<file path="config.mk">
export PLATFORM = asap7
export DESIGN_NAME = pipeline_hazard_ctrl
export DESIGN_NICKNAME = d
export VERILOG_FILES = /design/src/rtl/pipeline_hazard_ctrl.sv
export SDC_FILE = /design/constraint.sdc
export NUM_CORES = 1
export LEC_CHECK = 0
export BUFFER_PORTS_ARGS = -buffer_cell BUFx4_ASAP7_75t_R
export CAP_MARGIN = 25
export CORE_ASPECT_RATIO = 1.4
export CORE_MARGIN = 2
export CORE_UTILIZATION = 25
export CORNER = WC
export CTS_CLUSTER_DIAMETER = 15
export DETAILED_ROUTE_END_ITERATION = 10
export PLACE_DENSITY_LB_ADDON = 0.08
export RECOVER_POWER = 25
export SETUP_SLACK_MARGIN = 20.0
export SLEW_MARGIN = 15
export SYNTH_ARGS = -nofsm -noshare
export SYNTH_HDL_FRONTEND = slang
export SYNTH_SLANG_ARGS = --single-unit
</file>
<file path="constraint.sdc">
# times in ps, capacitances in fF
create_clock -name clk_i -period 638 [get_ports clk_i]
set_clock_uncertainty 10 [all_clocks]
set_input_delay 63.8 -clock clk_i [delete_from_list [all_inputs] [get_ports clk_i]]
set_output_delay 63.8 -clock clk_i [all_outputs]
set_load 2 [all_outputs]
</file>
<file path="src/rtl/pipeline_hazard_ctrl.sv">
// pipeline_hazard_ctrl
// Stall/flush sequencer for a 5-stage RV32I pipeline. Resolves dmem wait
// states, EX-stage redirects and load-use hazards by fixed priority, tracks
// dmem wait length with a timeout FSM and keeps saturating perf counters.
//
// Handshake: there is no valid/ready pair on this block. mem_req_i/mem_ready_i
// form a request/complete pair: an access completes in any cycle where both
// are high; a cycle with mem_req_i=1 and mem_ready_i=0 is a wait cycle that
// freezes everything upstream of MEM and bubbles MEM/WB.
module pipeline_hazard_ctrl #(
  parameter int REG_ADDR_W  = 5,
  parameter int CNT_W       = 32,
  parameter int MEM_TIMEOUT = 16
) (
  input  logic                  clk_i,
  input  logic                  reset_ni,
  input  logic [REG_ADDR_W-1:0] id_rs1_i,
  input  logic [REG_ADDR_W-1:0] id_rs2_i,
  input  logic                  id_uses_rs1_i,
  input  logic                  id_uses_rs2_i,
  input  logic [REG_ADDR_W-1:0] ex_rd_i,
  input  logic                  ex_mem_read_i,
  input  logic                  ex_redirect_i,
  input  logic                  mem_req_i,
  input  logic                  mem_ready_i,
  output logic                  pc_en_o,
  output logic                  ifid_en_o,
  output logic                  idex_en_o,
  output logic                  exmem_en_o,
  output logic                  ifid_flush_o,
  output logic                  idex_flush_o,
  output logic                  memwb_flush_o,
  output logic [CNT_W-1:0]      stall_cnt_o,
  output logic [CNT_W-1:0]      flush_cnt_o,
  output logic                  mem_err_o,
  output logic [1:0]            dbg_state_o
);

  typedef enum logic [1:0] {
    ST_RUN      = 2'd0,
    ST_MEM_WAIT = 2'd1,
    ST_ERR      = 2'd2
  } state_t;

  // Wait count value at which one more wait cycle is a timeout.
  localparam logic [7:0] LP_LAST_WAIT = 8'(MEM_TIMEOUT - 1);

  state_t           r_state;
  state_t           w_state_nxt;
  logic [7:0]       r_wait_cnt;
  logic [7:0]       w_wait_cnt_nxt;
  logic [CNT_W-1:0] r_stall_cnt;
  logic [CNT_W-1:0] r_flush_cnt;
  logic             r_mem_err;

  logic w_wait;
  logic w_load_use;
  logic w_redirect_evt;
  logic w_stall_evt;
  logic w_pc_en, w_ifid_en, w_idex_en, w_exmem_en;
  logic w_ifid_flush, w_idex_flush, w_memwb_flush;

  assign w_wait = mem_req_i & ~mem_ready_i;

  assign w_load_use = ex_mem_read_i && (ex_rd_i != '0) &&
                      ((id_uses_rs1_i && (id_rs1_i == ex_rd_i)) ||
                       (id_uses_rs2_i && (id_rs2_i == ex_rd_i)));

  // State and wait counter register.
  always_ff @(posedge clk_i or negedge reset_ni) begin
    if (!reset_ni) begin
      r_state    <= ST_RUN;
      r_wait_cnt <= 8'd0;
    end else begin
      r_state    <= w_state_nxt;
      r_wait_cnt <= w_wait_cnt_nxt;
    end
  end

  // Next-state logic for the dmem wait/timeout FSM.
  always_comb begin
    w_state_nxt    = r_state;
    w_wait_cnt_nxt = r_wait_cnt;
    case (r_state)
      ST_RUN: begin
        if (w_wait) begin
          if (MEM_TIMEOUT == 1) begin
            w_state_nxt = ST_ERR;
          end else begin
            w_state_nxt    = ST_MEM_WAIT;
            w_wait_cnt_nxt = 8'd1;
          end
        end
      end
      ST_MEM_WAIT: begin
        if (mem_ready_i) begin
          // Completion in the would-be timeout cycle still counts as success.
          w_state_nxt    = ST_RUN;
          w_wait_cnt_nxt = 8'd0;
        end else if (w_wait && (r_wait_cnt == LP_LAST_WAIT)) begin
          w_state_nxt = ST_ERR;
        end else if (r_wait_cnt != 8'hFF) begin
          w_wait_cnt_nxt = r_wait_cnt + 8'd1;
        end
      end
      ST_ERR: begin
        w_state_nxt = ST_ERR;
      end
      default: begin
        w_state_nxt    = ST_RUN;
        w_wait_cnt_nxt = 8'd0;
      end
    endcase
  end

  // Priority resolution of enables and flushes: ERR, wait, redirect, load-use.
  always_comb begin
    w_pc_en        = 1'b1;
    w_ifid_en      = 1'b1;
    w_idex_en      = 1'b1;
    w_exmem_en     = 1'b1;
    w_ifid_flush   = 1'b0;
    w_idex_flush   = 1'b0;
    w_memwb_flush  = 1'b0;
    w_redirect_evt = 1'b0;
    if (r_state == ST_ERR) begin
      w_pc_en       = 1'b0;
      w_ifid_en     = 1'b0;
      w_idex_en     = 1'b0;
      w_exmem_en    = 1'b0;
      w_ifid_flush  = 1'b1;
      w_idex_flush  = 1'b1;
      w_memwb_flush = 1'b1;
    end else if (w_wait) begin
      // EX stays frozen, so a pending redirect or load-use is re-presented later.
      w_pc_en       = 1'b0;
      w_ifid_en     = 1'b0;
      w_idex_en     = 1'b0;
      w_exmem_en    = 1'b0;
      w_memwb_flush = 1'b1;
    end else if (ex_redirect_i) begin
      // The ID instruction is squashed, so no load-use stall is needed.
      w_ifid_flush   = 1'b1;
      w_idex_flush   = 1'b1;
      w_redirect_evt = 1'b1;
    end else if (w_load_use) begin
      w_pc_en      = 1'b0;
      w_ifid_en    = 1'b0;
      w_idex_flush = 1'b1;
    end
  end

  assign w_stall_evt = (r_state != ST_ERR) && !w_pc_en;

  // Reset forces the whole pipeline to hold and bubble, independent of the clock.
  assign pc_en_o       = reset_ni & w_pc_en;
  assign ifid_en_o     = reset_ni & w_ifid_en;
  assign idex_en_o     = reset_ni & w_idex_en;
  assign exmem_en_o    = reset_ni & w_exmem_en;
  assign ifid_flush_o  = ~reset_ni | w_ifid_flush;
  assign idex_flush_o  = ~reset_ni | w_idex_flush;
  assign memwb_flush_o = ~reset_ni | w_memwb_flush;

  // Saturating stall and redirect-flush perf counters.
  always_ff @(posedge clk_i or negedge reset_ni) begin
    if (!reset_ni) begin
      r_stall_cnt <= '0;
      r_flush_cnt <= '0;
    end else begin
      if (w_stall_evt && (r_stall_cnt != '1)) begin
        r_stall_cnt <= r_stall_cnt + 1'b1;
      end
      if (w_redirect_evt && (r_flush_cnt != '1)) begin
        r_flush_cnt <= r_flush_cnt + 1'b1;
      end
    end
  end

  // Sticky timeout flag, raised one cycle after the FSM lands in ERR.
  always_ff @(posedge clk_i or negedge reset_ni) begin
    if (!reset_ni) begin
      r_mem_err <= 1'b0;
    end else if (r_state == ST_ERR) begin
      r_mem_err <= 1'b1;
    end
  end

  assign stall_cnt_o = r_stall_cnt;
  assign flush_cnt_o = r_flush_cnt;
  assign mem_err_o   = r_mem_err;
  assign dbg_state_o = r_state;

endmodule

</file>
### Word level (Yosys, flattened, before mapping)

Index checks and enable logic that the tools add are counted.
W data, S select, Z words.

* register bits after elaboration: 75
* bits of input ports: 23
* word-level logic and storage cells: 69
* output and inout bits: 74

* multiplexer cells: 25
* reductions and logical operators: 14
* bitwise operators: 9
* equality and inequality tests: 13
* add/subtract/negate cells: 3

Operators with widths (count)
* $add A32 B1 Y32 const B: 2
* $ne A32 B32 Y1 const B: 2
* $mux W8: 4
* $pmux W8 S3: 1
* $mux W1: 16
* $eq A5 B5 Y1: 2
* $ne A3 B3 Y1 const B: 3
* $add A8 B1 Y8 const B: 1
* $eq A8 B4 Y1 const B: 1
* $logic_and A1 B1 Y1: 8
* $ne A8 B8 Y1 const B: 1
* $mux W2: 3
* $pmux W2 S3: 1
* $reduce_bool A5 Y1: 1
* $ne A2 B2 Y1 const B: 2
* $reduce_and A4 Y1: 1
* $and A1 B1 Y1: 3
* $not A1 Y1: 3
* $or A1 B1 Y1: 3
* $eq A2 B1 Y1 const B: 1
* $eq A2 B2 Y1 const B: 1
* $logic_not A2 Y1: 1
* $reduce_and A2 Y1: 1
* $logic_not A1 Y1: 1
* $logic_or A1 B1 Y1: 1

### Depth between registers and ports, before layout

* depth in word-level cells: 11
* mapped depth: 9
* mapped depth without buffers: 6

### Worst setup path after synthesis

No wires, ideal clock.

* kind: reg-to-reg
* start point: register r_stall_cnt[1], in the netlist stall_cnt_o[1]
* end point: register r_stall_cnt[20], in the netlist stall_cnt_o[20]
* slack: 86.5 ps
* buffers on the path: 3
* library setup time: 39.8 ps
* required time: 588.2 ps
* stages on the path, launching flop included: 10
* arrival time: 501.7 ps
* cell sequence: DFFASRHQNx1 > OR4x1 > OR4x1 > OR3x1 > BUFx6f > OR2x2 > BUFx6f > BUFx6f > AND3x1 > XNOR2x1

* cells in the longest elaborated chain, start to end: 2

Ends and longest elaborated chain
* start: declaration: RTL line 52 `logic [CNT_W-1:0] r_stall_cnt;`
* start signal: assignment: RTL line 171 `r_stall_cnt <= r_stall_cnt + 1'b1;`
* parallel branches: the longest is 2 deep, another holds $add A32 B1 Y32

Parallel ways; which one is timed is not known.
A chain may end at the register's enable or synchronous reset.

### Final worst setup path

* start point: register r_stall_cnt[24], in the netlist stall_cnt_o[24]
* end point: register r_stall_cnt[26], in the netlist stall_cnt_o[26]

The elaborated chain is that of the path after synthesis.

==> impl_metrics.prom <==
# TYPE chip_impl_metric gauge
chip_impl_info{name="result_of_the_run",value="complete, but fails checks"} 1
chip_impl_info{name="failed_checks",value="slew limit"} 1
chip_impl_metric{name="overflow",unit=""} 0
chip_impl_metric{name="nets",unit=""} 633
chip_impl_metric{name="io_buffer_count",unit=""} 96
chip_impl_metric{name="holdBufCountCts",unit=""} 2
chip_impl_metric{name="slew_margin_rel",unit=""} -0.4076
chip_impl_metric{name="first_iter_violations",unit=""} 84
chip_impl_metric{name="vias_per_cell",unit=""} 5.812
chip_impl_metric{name="m3_wirelength",unit="um"} 743
chip_impl_metric{name="cts_buffers",unit=""} 9
chip_impl_metric{name="clock_sinks",unit=""} 75
chip_impl_metric{name="maxClockFrequency",unit="MHz"} 1727
chip_impl_info{name="regToRegStartpoint",value="stall_cnt_o[24]$_DFFE_PN0P_"} 1
chip_impl_metric{name="clk_transition_reported_paths",unit="ps"} 35
chip_impl_metric{name="cts_setup_buffers",unit=""} 0
chip_impl_metric{name="grt_start_max_net_pins",unit=""} 64
chip_impl_metric{name="die-area",unit="sq um"} 394.0
chip_impl_metric{name="cts_buffer_depth",unit=""} 2
chip_impl_metric{name="placement.cell_area",unit="sq um"} 79.48
chip_impl_metric{name="areaGrowthSynthToFinish",unit="%"} 30.42
chip_impl_metric{name="power_per_cell_area",unit="nW/um^2"} 4488
chip_impl_metric{name="setup.reg_to_reg.worst_slack",unit="ps"} 59
chip_impl_info{name="timing.critical_path.to_type",value="flip-flop"} 1
chip_impl_metric{name="grt_first_pass_wirelength",unit="um"} 2291
chip_impl_info{name="setup_crit_path_kind",value="flip-flop to flip-flop"} 1
chip_impl_metric{name="ctsHtreeMaxLevel",unit=""} 3
chip_impl_metric{name="xor_and_xnor_fraction_of_the_mapped_netlist_area",unit=""} 0.1613
chip_impl_metric{name="synthesis.area",unit="sq um"} 62.45
chip_impl_metric{name="final_layout_size_suffix_gt1_frac",unit=""} 0.3366
chip_impl_metric{name="worstPathMaxFanout",unit=""} 28
chip_impl_metric{name="whs_path_depth",unit=""} 3
chip_impl_info{name="root_buffer_master",value="BUFx4"} 1
chip_impl_metric{name="post_cts_resized",unit=""} 0
chip_impl_metric{name="ys_types",unit=""} 32
chip_impl_metric{name="layout_worst_path_cycle_share",unit=""} 0.9074
chip_impl_info{name="main_combinational_cell_family_by_area_after_synthesis",value="simple AND/OR/NAND/NOR gates"} 1
chip_impl_metric{name="gate_power_share",unit=""} 0.388
chip_impl_metric{name="synth_seq_area_share",unit=""} 0.4553
chip_impl_metric{name="power_frac_clock",unit=""} 0.213
chip_impl_metric{name="signal_arrival_time_at_the_worst_endpoint",unit="ps"} 635
chip_impl_metric{name="layout.cell_area.non_filler",unit="sq um"} 81.44
chip_impl_metric{name="setup_tns",unit="ps"} 0
chip_impl_metric{name="netlist_instances",unit=""} 424
chip_impl_metric{name="core.rowCount",unit=""} 68
chip_impl_metric{name="drv_cap",unit=""} 0
chip_impl_metric{name="floorplan.die.width",unit="um"} 17.36
chip_impl_info{name="hold_path_startpoint",value="mem_ready_i"} 1
chip_impl_info{name="tritoncts",value="done"} 1
chip_impl_info{name="hold_end",value="dbg_state_o[0]$_DFFE_PN0P_"} 1
chip_impl_metric{name="vias_after_detailed_routing",unit=""} 4365
chip_impl_metric{name="insertion_delay",unit="ps"} 95
chip_impl_metric{name="post_synth_and_or_nand_nor_area_fraction",unit=""} 0.2260
chip_impl_metric{name="wire_length_on_m4",unit="um"} 109
chip_impl_metric{name="floorplan.core_area",unit="sq um"} 243.9
chip_impl_metric{name="total_leakage_power",unit="nW"} 851.3
chip_impl_metric{name="timing.final.crit_period",unit="ps"} 578.9
chip_impl_metric{name="r2r_cells",unit=""} 6
chip_impl_info{name="worst_setup_path_start_kind",value="flip-flop"} 1
chip_impl_info{name="grt_setup_unrepaired",value="no"} 1
chip_impl_metric{name="gp_congestion",unit=""} 0.5465
chip_impl_metric{name="diodes",unit=""} 0
chip_impl_metric{name="hold_slack",unit="ps"} 16.83
chip_impl_metric{name="ioPinCount",unit=""} 97
chip_impl_info{name="synth_largest_area_cell",value="DFFASRHQNx1"} 1
chip_impl_metric{name="start_util",unit=""} 0.2560
chip_impl_metric{name="first_global_vias",unit=""} 4281
chip_impl_info{name="timing_startpoint_of_the_critical_path",value="stall_cnt_o[24]$_DFFE_PN0P_"} 1
chip_impl_metric{name="yosysTopAreaCellShare",unit=""} 0.4553
chip_impl_metric{name="drc",unit=""} 0
chip_impl_metric{name="dp_hpwl",unit="um"} 1164
chip_impl_metric{name="sequentialPowerShare",unit=""} 0.400
chip_impl_metric{name="netSwitchingPower",unit="mW"} 0.1245
chip_impl_info{name="synth_area_leaders",value="DFFASRHQNx1 (46%), XNOR2x2 (11%), INVx1 (5.8%)"} 1
chip_impl_metric{name="hold_violations",unit=""} 0
chip_impl_metric{name="netSwitchingFraction",unit=""} 0.3407
chip_impl_info{name="regToRegEndpoint",value="stall_cnt_o[26]$_DFFE_PN0P_"} 1
chip_impl_metric{name="detail_route.wirelength.m2",unit="um"} 536
chip_impl_metric{name="setup_violations",unit=""} 0
chip_impl_metric{name="synth.avg_cell_area",unit="sq um"} 0.1473
chip_impl_metric{name="finalWirelength",unit="um"} 1494
chip_impl_metric{name="p_int",unit="mW"} 0.2401
chip_impl_metric{name="vdd.ir_drop.worst",unit="mV"} 1.050
chip_impl_metric{name="chipHeight",unit="um"} 22.70
chip_impl_metric{name="globalRouteTotalUtil",unit=""} 0.04641
chip_impl_metric{name="tightest_slew",unit="ps"} 450.4
chip_impl_metric{name="drt-pass1-iter-count",unit=""} 4
chip_impl_metric{name="routedWlPerCell",unit="um"} 1.989
chip_impl_metric{name="finalMaxSlewViolations",unit=""} 64
chip_impl_metric{name="post_detailed_route_count_of_antenna_violating_nets",unit=""} 0
chip_impl_metric{name="ys_ff_latch",unit=""} 75
chip_impl_metric{name="synth-compound-area-share",unit=""} 0.07822
chip_impl_metric{name="worst-endpoint-required",unit="ps"} 694
chip_impl_info{name="timing.hold.worst.class",value="input port to flip-flop"} 1
chip_impl_metric{name="yosys.area_share.adder",unit=""} 0
chip_impl_metric{name="yosys_warnings",unit=""} 1
-- synth_stat cells --
cell type / count
AO21x1: 10
NAND3x1: 1
AND4x1: 15
OR5x1: 5
AO32x1: 3
OAI21x1: 12
AND5x1: 1
OA21x2: 6
BUFx2: 7
XNOR2x2: 41
NAND2x2: 1
AO22x1: 3
XNOR2x1: 20
OA211x2: 1
DFFASRHQNx1: 75
NOR3x1: 4
INVx1: 83
AO31x2: 1
TIEHIx1: 1
OR3x1: 27
BUFx6f: 4
AND2x2: 14
AND3x1: 24
OR4x1: 24
NAND2x1: 9
AO221x1: 1
OA22x2: 1
BUFx3: 2
AOI22x1: 1
AOI21x1: 4
OR2x2: 11
NOR2x1: 12
-- sequential cells by signal, indices dropped and copies added (netlist names) --
name	cells
dbg_state_o	2
mem_err_o	1
stall_cnt_o	32
flush_cnt_o	32
r_wait_cnt	8
-- layout by cell type (no fill, tap or decap), types with 2 or more instances in the layout --
cell type and n:
TIEHIx1 75, OAI21x1 12, NOR2x1 12, OR3x1 27
AO22x1 3, INVx1 83, AO21x1 10, XNOR2x2 41
BUFx4 105, BUFx2 17, OR5x1 5, OA21x2 6
AO32x1 2, INVx3 3, XNOR2x1 20, NAND2x1 9
AND2x2 14, BUFx8 3, DFFASRHQNx1 75, AOI21x1 4
AND4x1 15, AND3x1 24, NOR3x1 4, OR2x2 11
OR4x1 24
-- cells by family after synthesis --
family                 count (synthesis)
other                                  1
AO/OA/AOI/OAI                         43
AND/OR/NAND/NOR                      148
flip-flops                            75
buffers and inverters                 96
XOR/XNOR                              61
-- critical path, cell delays in order, from the launching register on --
cell and delay [ps]:
DFFASRHQNx1 97, OR5x1 91, OR5x1 88, OR4x1 72
OR2x2 94, AND4x1 52, XNOR2x2 43
-- power by group through the flow --
stage	Clock [mW]	Sequential (mW)	Combinational, mW
floorplan	0	0.148	0.0863
global placement	0	0.149	0.144
detailed placement	0	0.149	0.144
CTS	0.0806	0.146	0.145
global route	0.0843	0.149	0.150
finish	0.0778	0.146	0.142
-- worst max-delay path by stage --
stage,end,slack [ps]
finish,stall_cnt_o[26]$_DFFE_PN0P_,59
global route,stall_cnt_o[26]$_DFFE_PN0P_,43
CTS,stall_cnt_o[5]$_DFFE_PN0P_,57
detailed placement,flush_cnt_o[27]$_DFFE_PN0P_,63
global placement,stall_cnt_o[5]$_DFFE_PN0P_,64
floorplan,stall_cnt_o[20]$_DFFE_PN0P_,86
-- layout make-up --
cell class,count,area (sq um)
tap,136,3.966
sequential,75,28.43
timing repair buffer,114,11.18
fill,1253,162.5
tie,75,3.281
multi-input combinational,252,29.09
clock buffer,13,1.648
clock inverter,3,0.2187
inverter,83,3.630
-- per-stage QoR --
stage                 util  setup WS (ps)  total power [mW]  std cells
global placement    0.3259          63.81            0.2928        733
global route        0.3339          43.42            0.3827        751
finish              0.3339          59.08            0.3655        751
CTS                 0.3341          56.61            0.3718        751
detailed placement  0.3259          62.71            0.2930        733
floorplan                -          86.49            0.2339        498
-- per-layer routing --
| layer | global-route usage | part of all wire |
|---|---|---|
| M3 | 0.09408 | 0.50 |
| M2 | 0.08635 | 0.36 |
| M4 | 0.02072 | 0.073 |
| M7 | 0 | 0 |
| M5 | 0.02652 | 0.070 |
| M6 | 0 | 0 |
No activity file was read; power rests on OpenSTA's default activity.
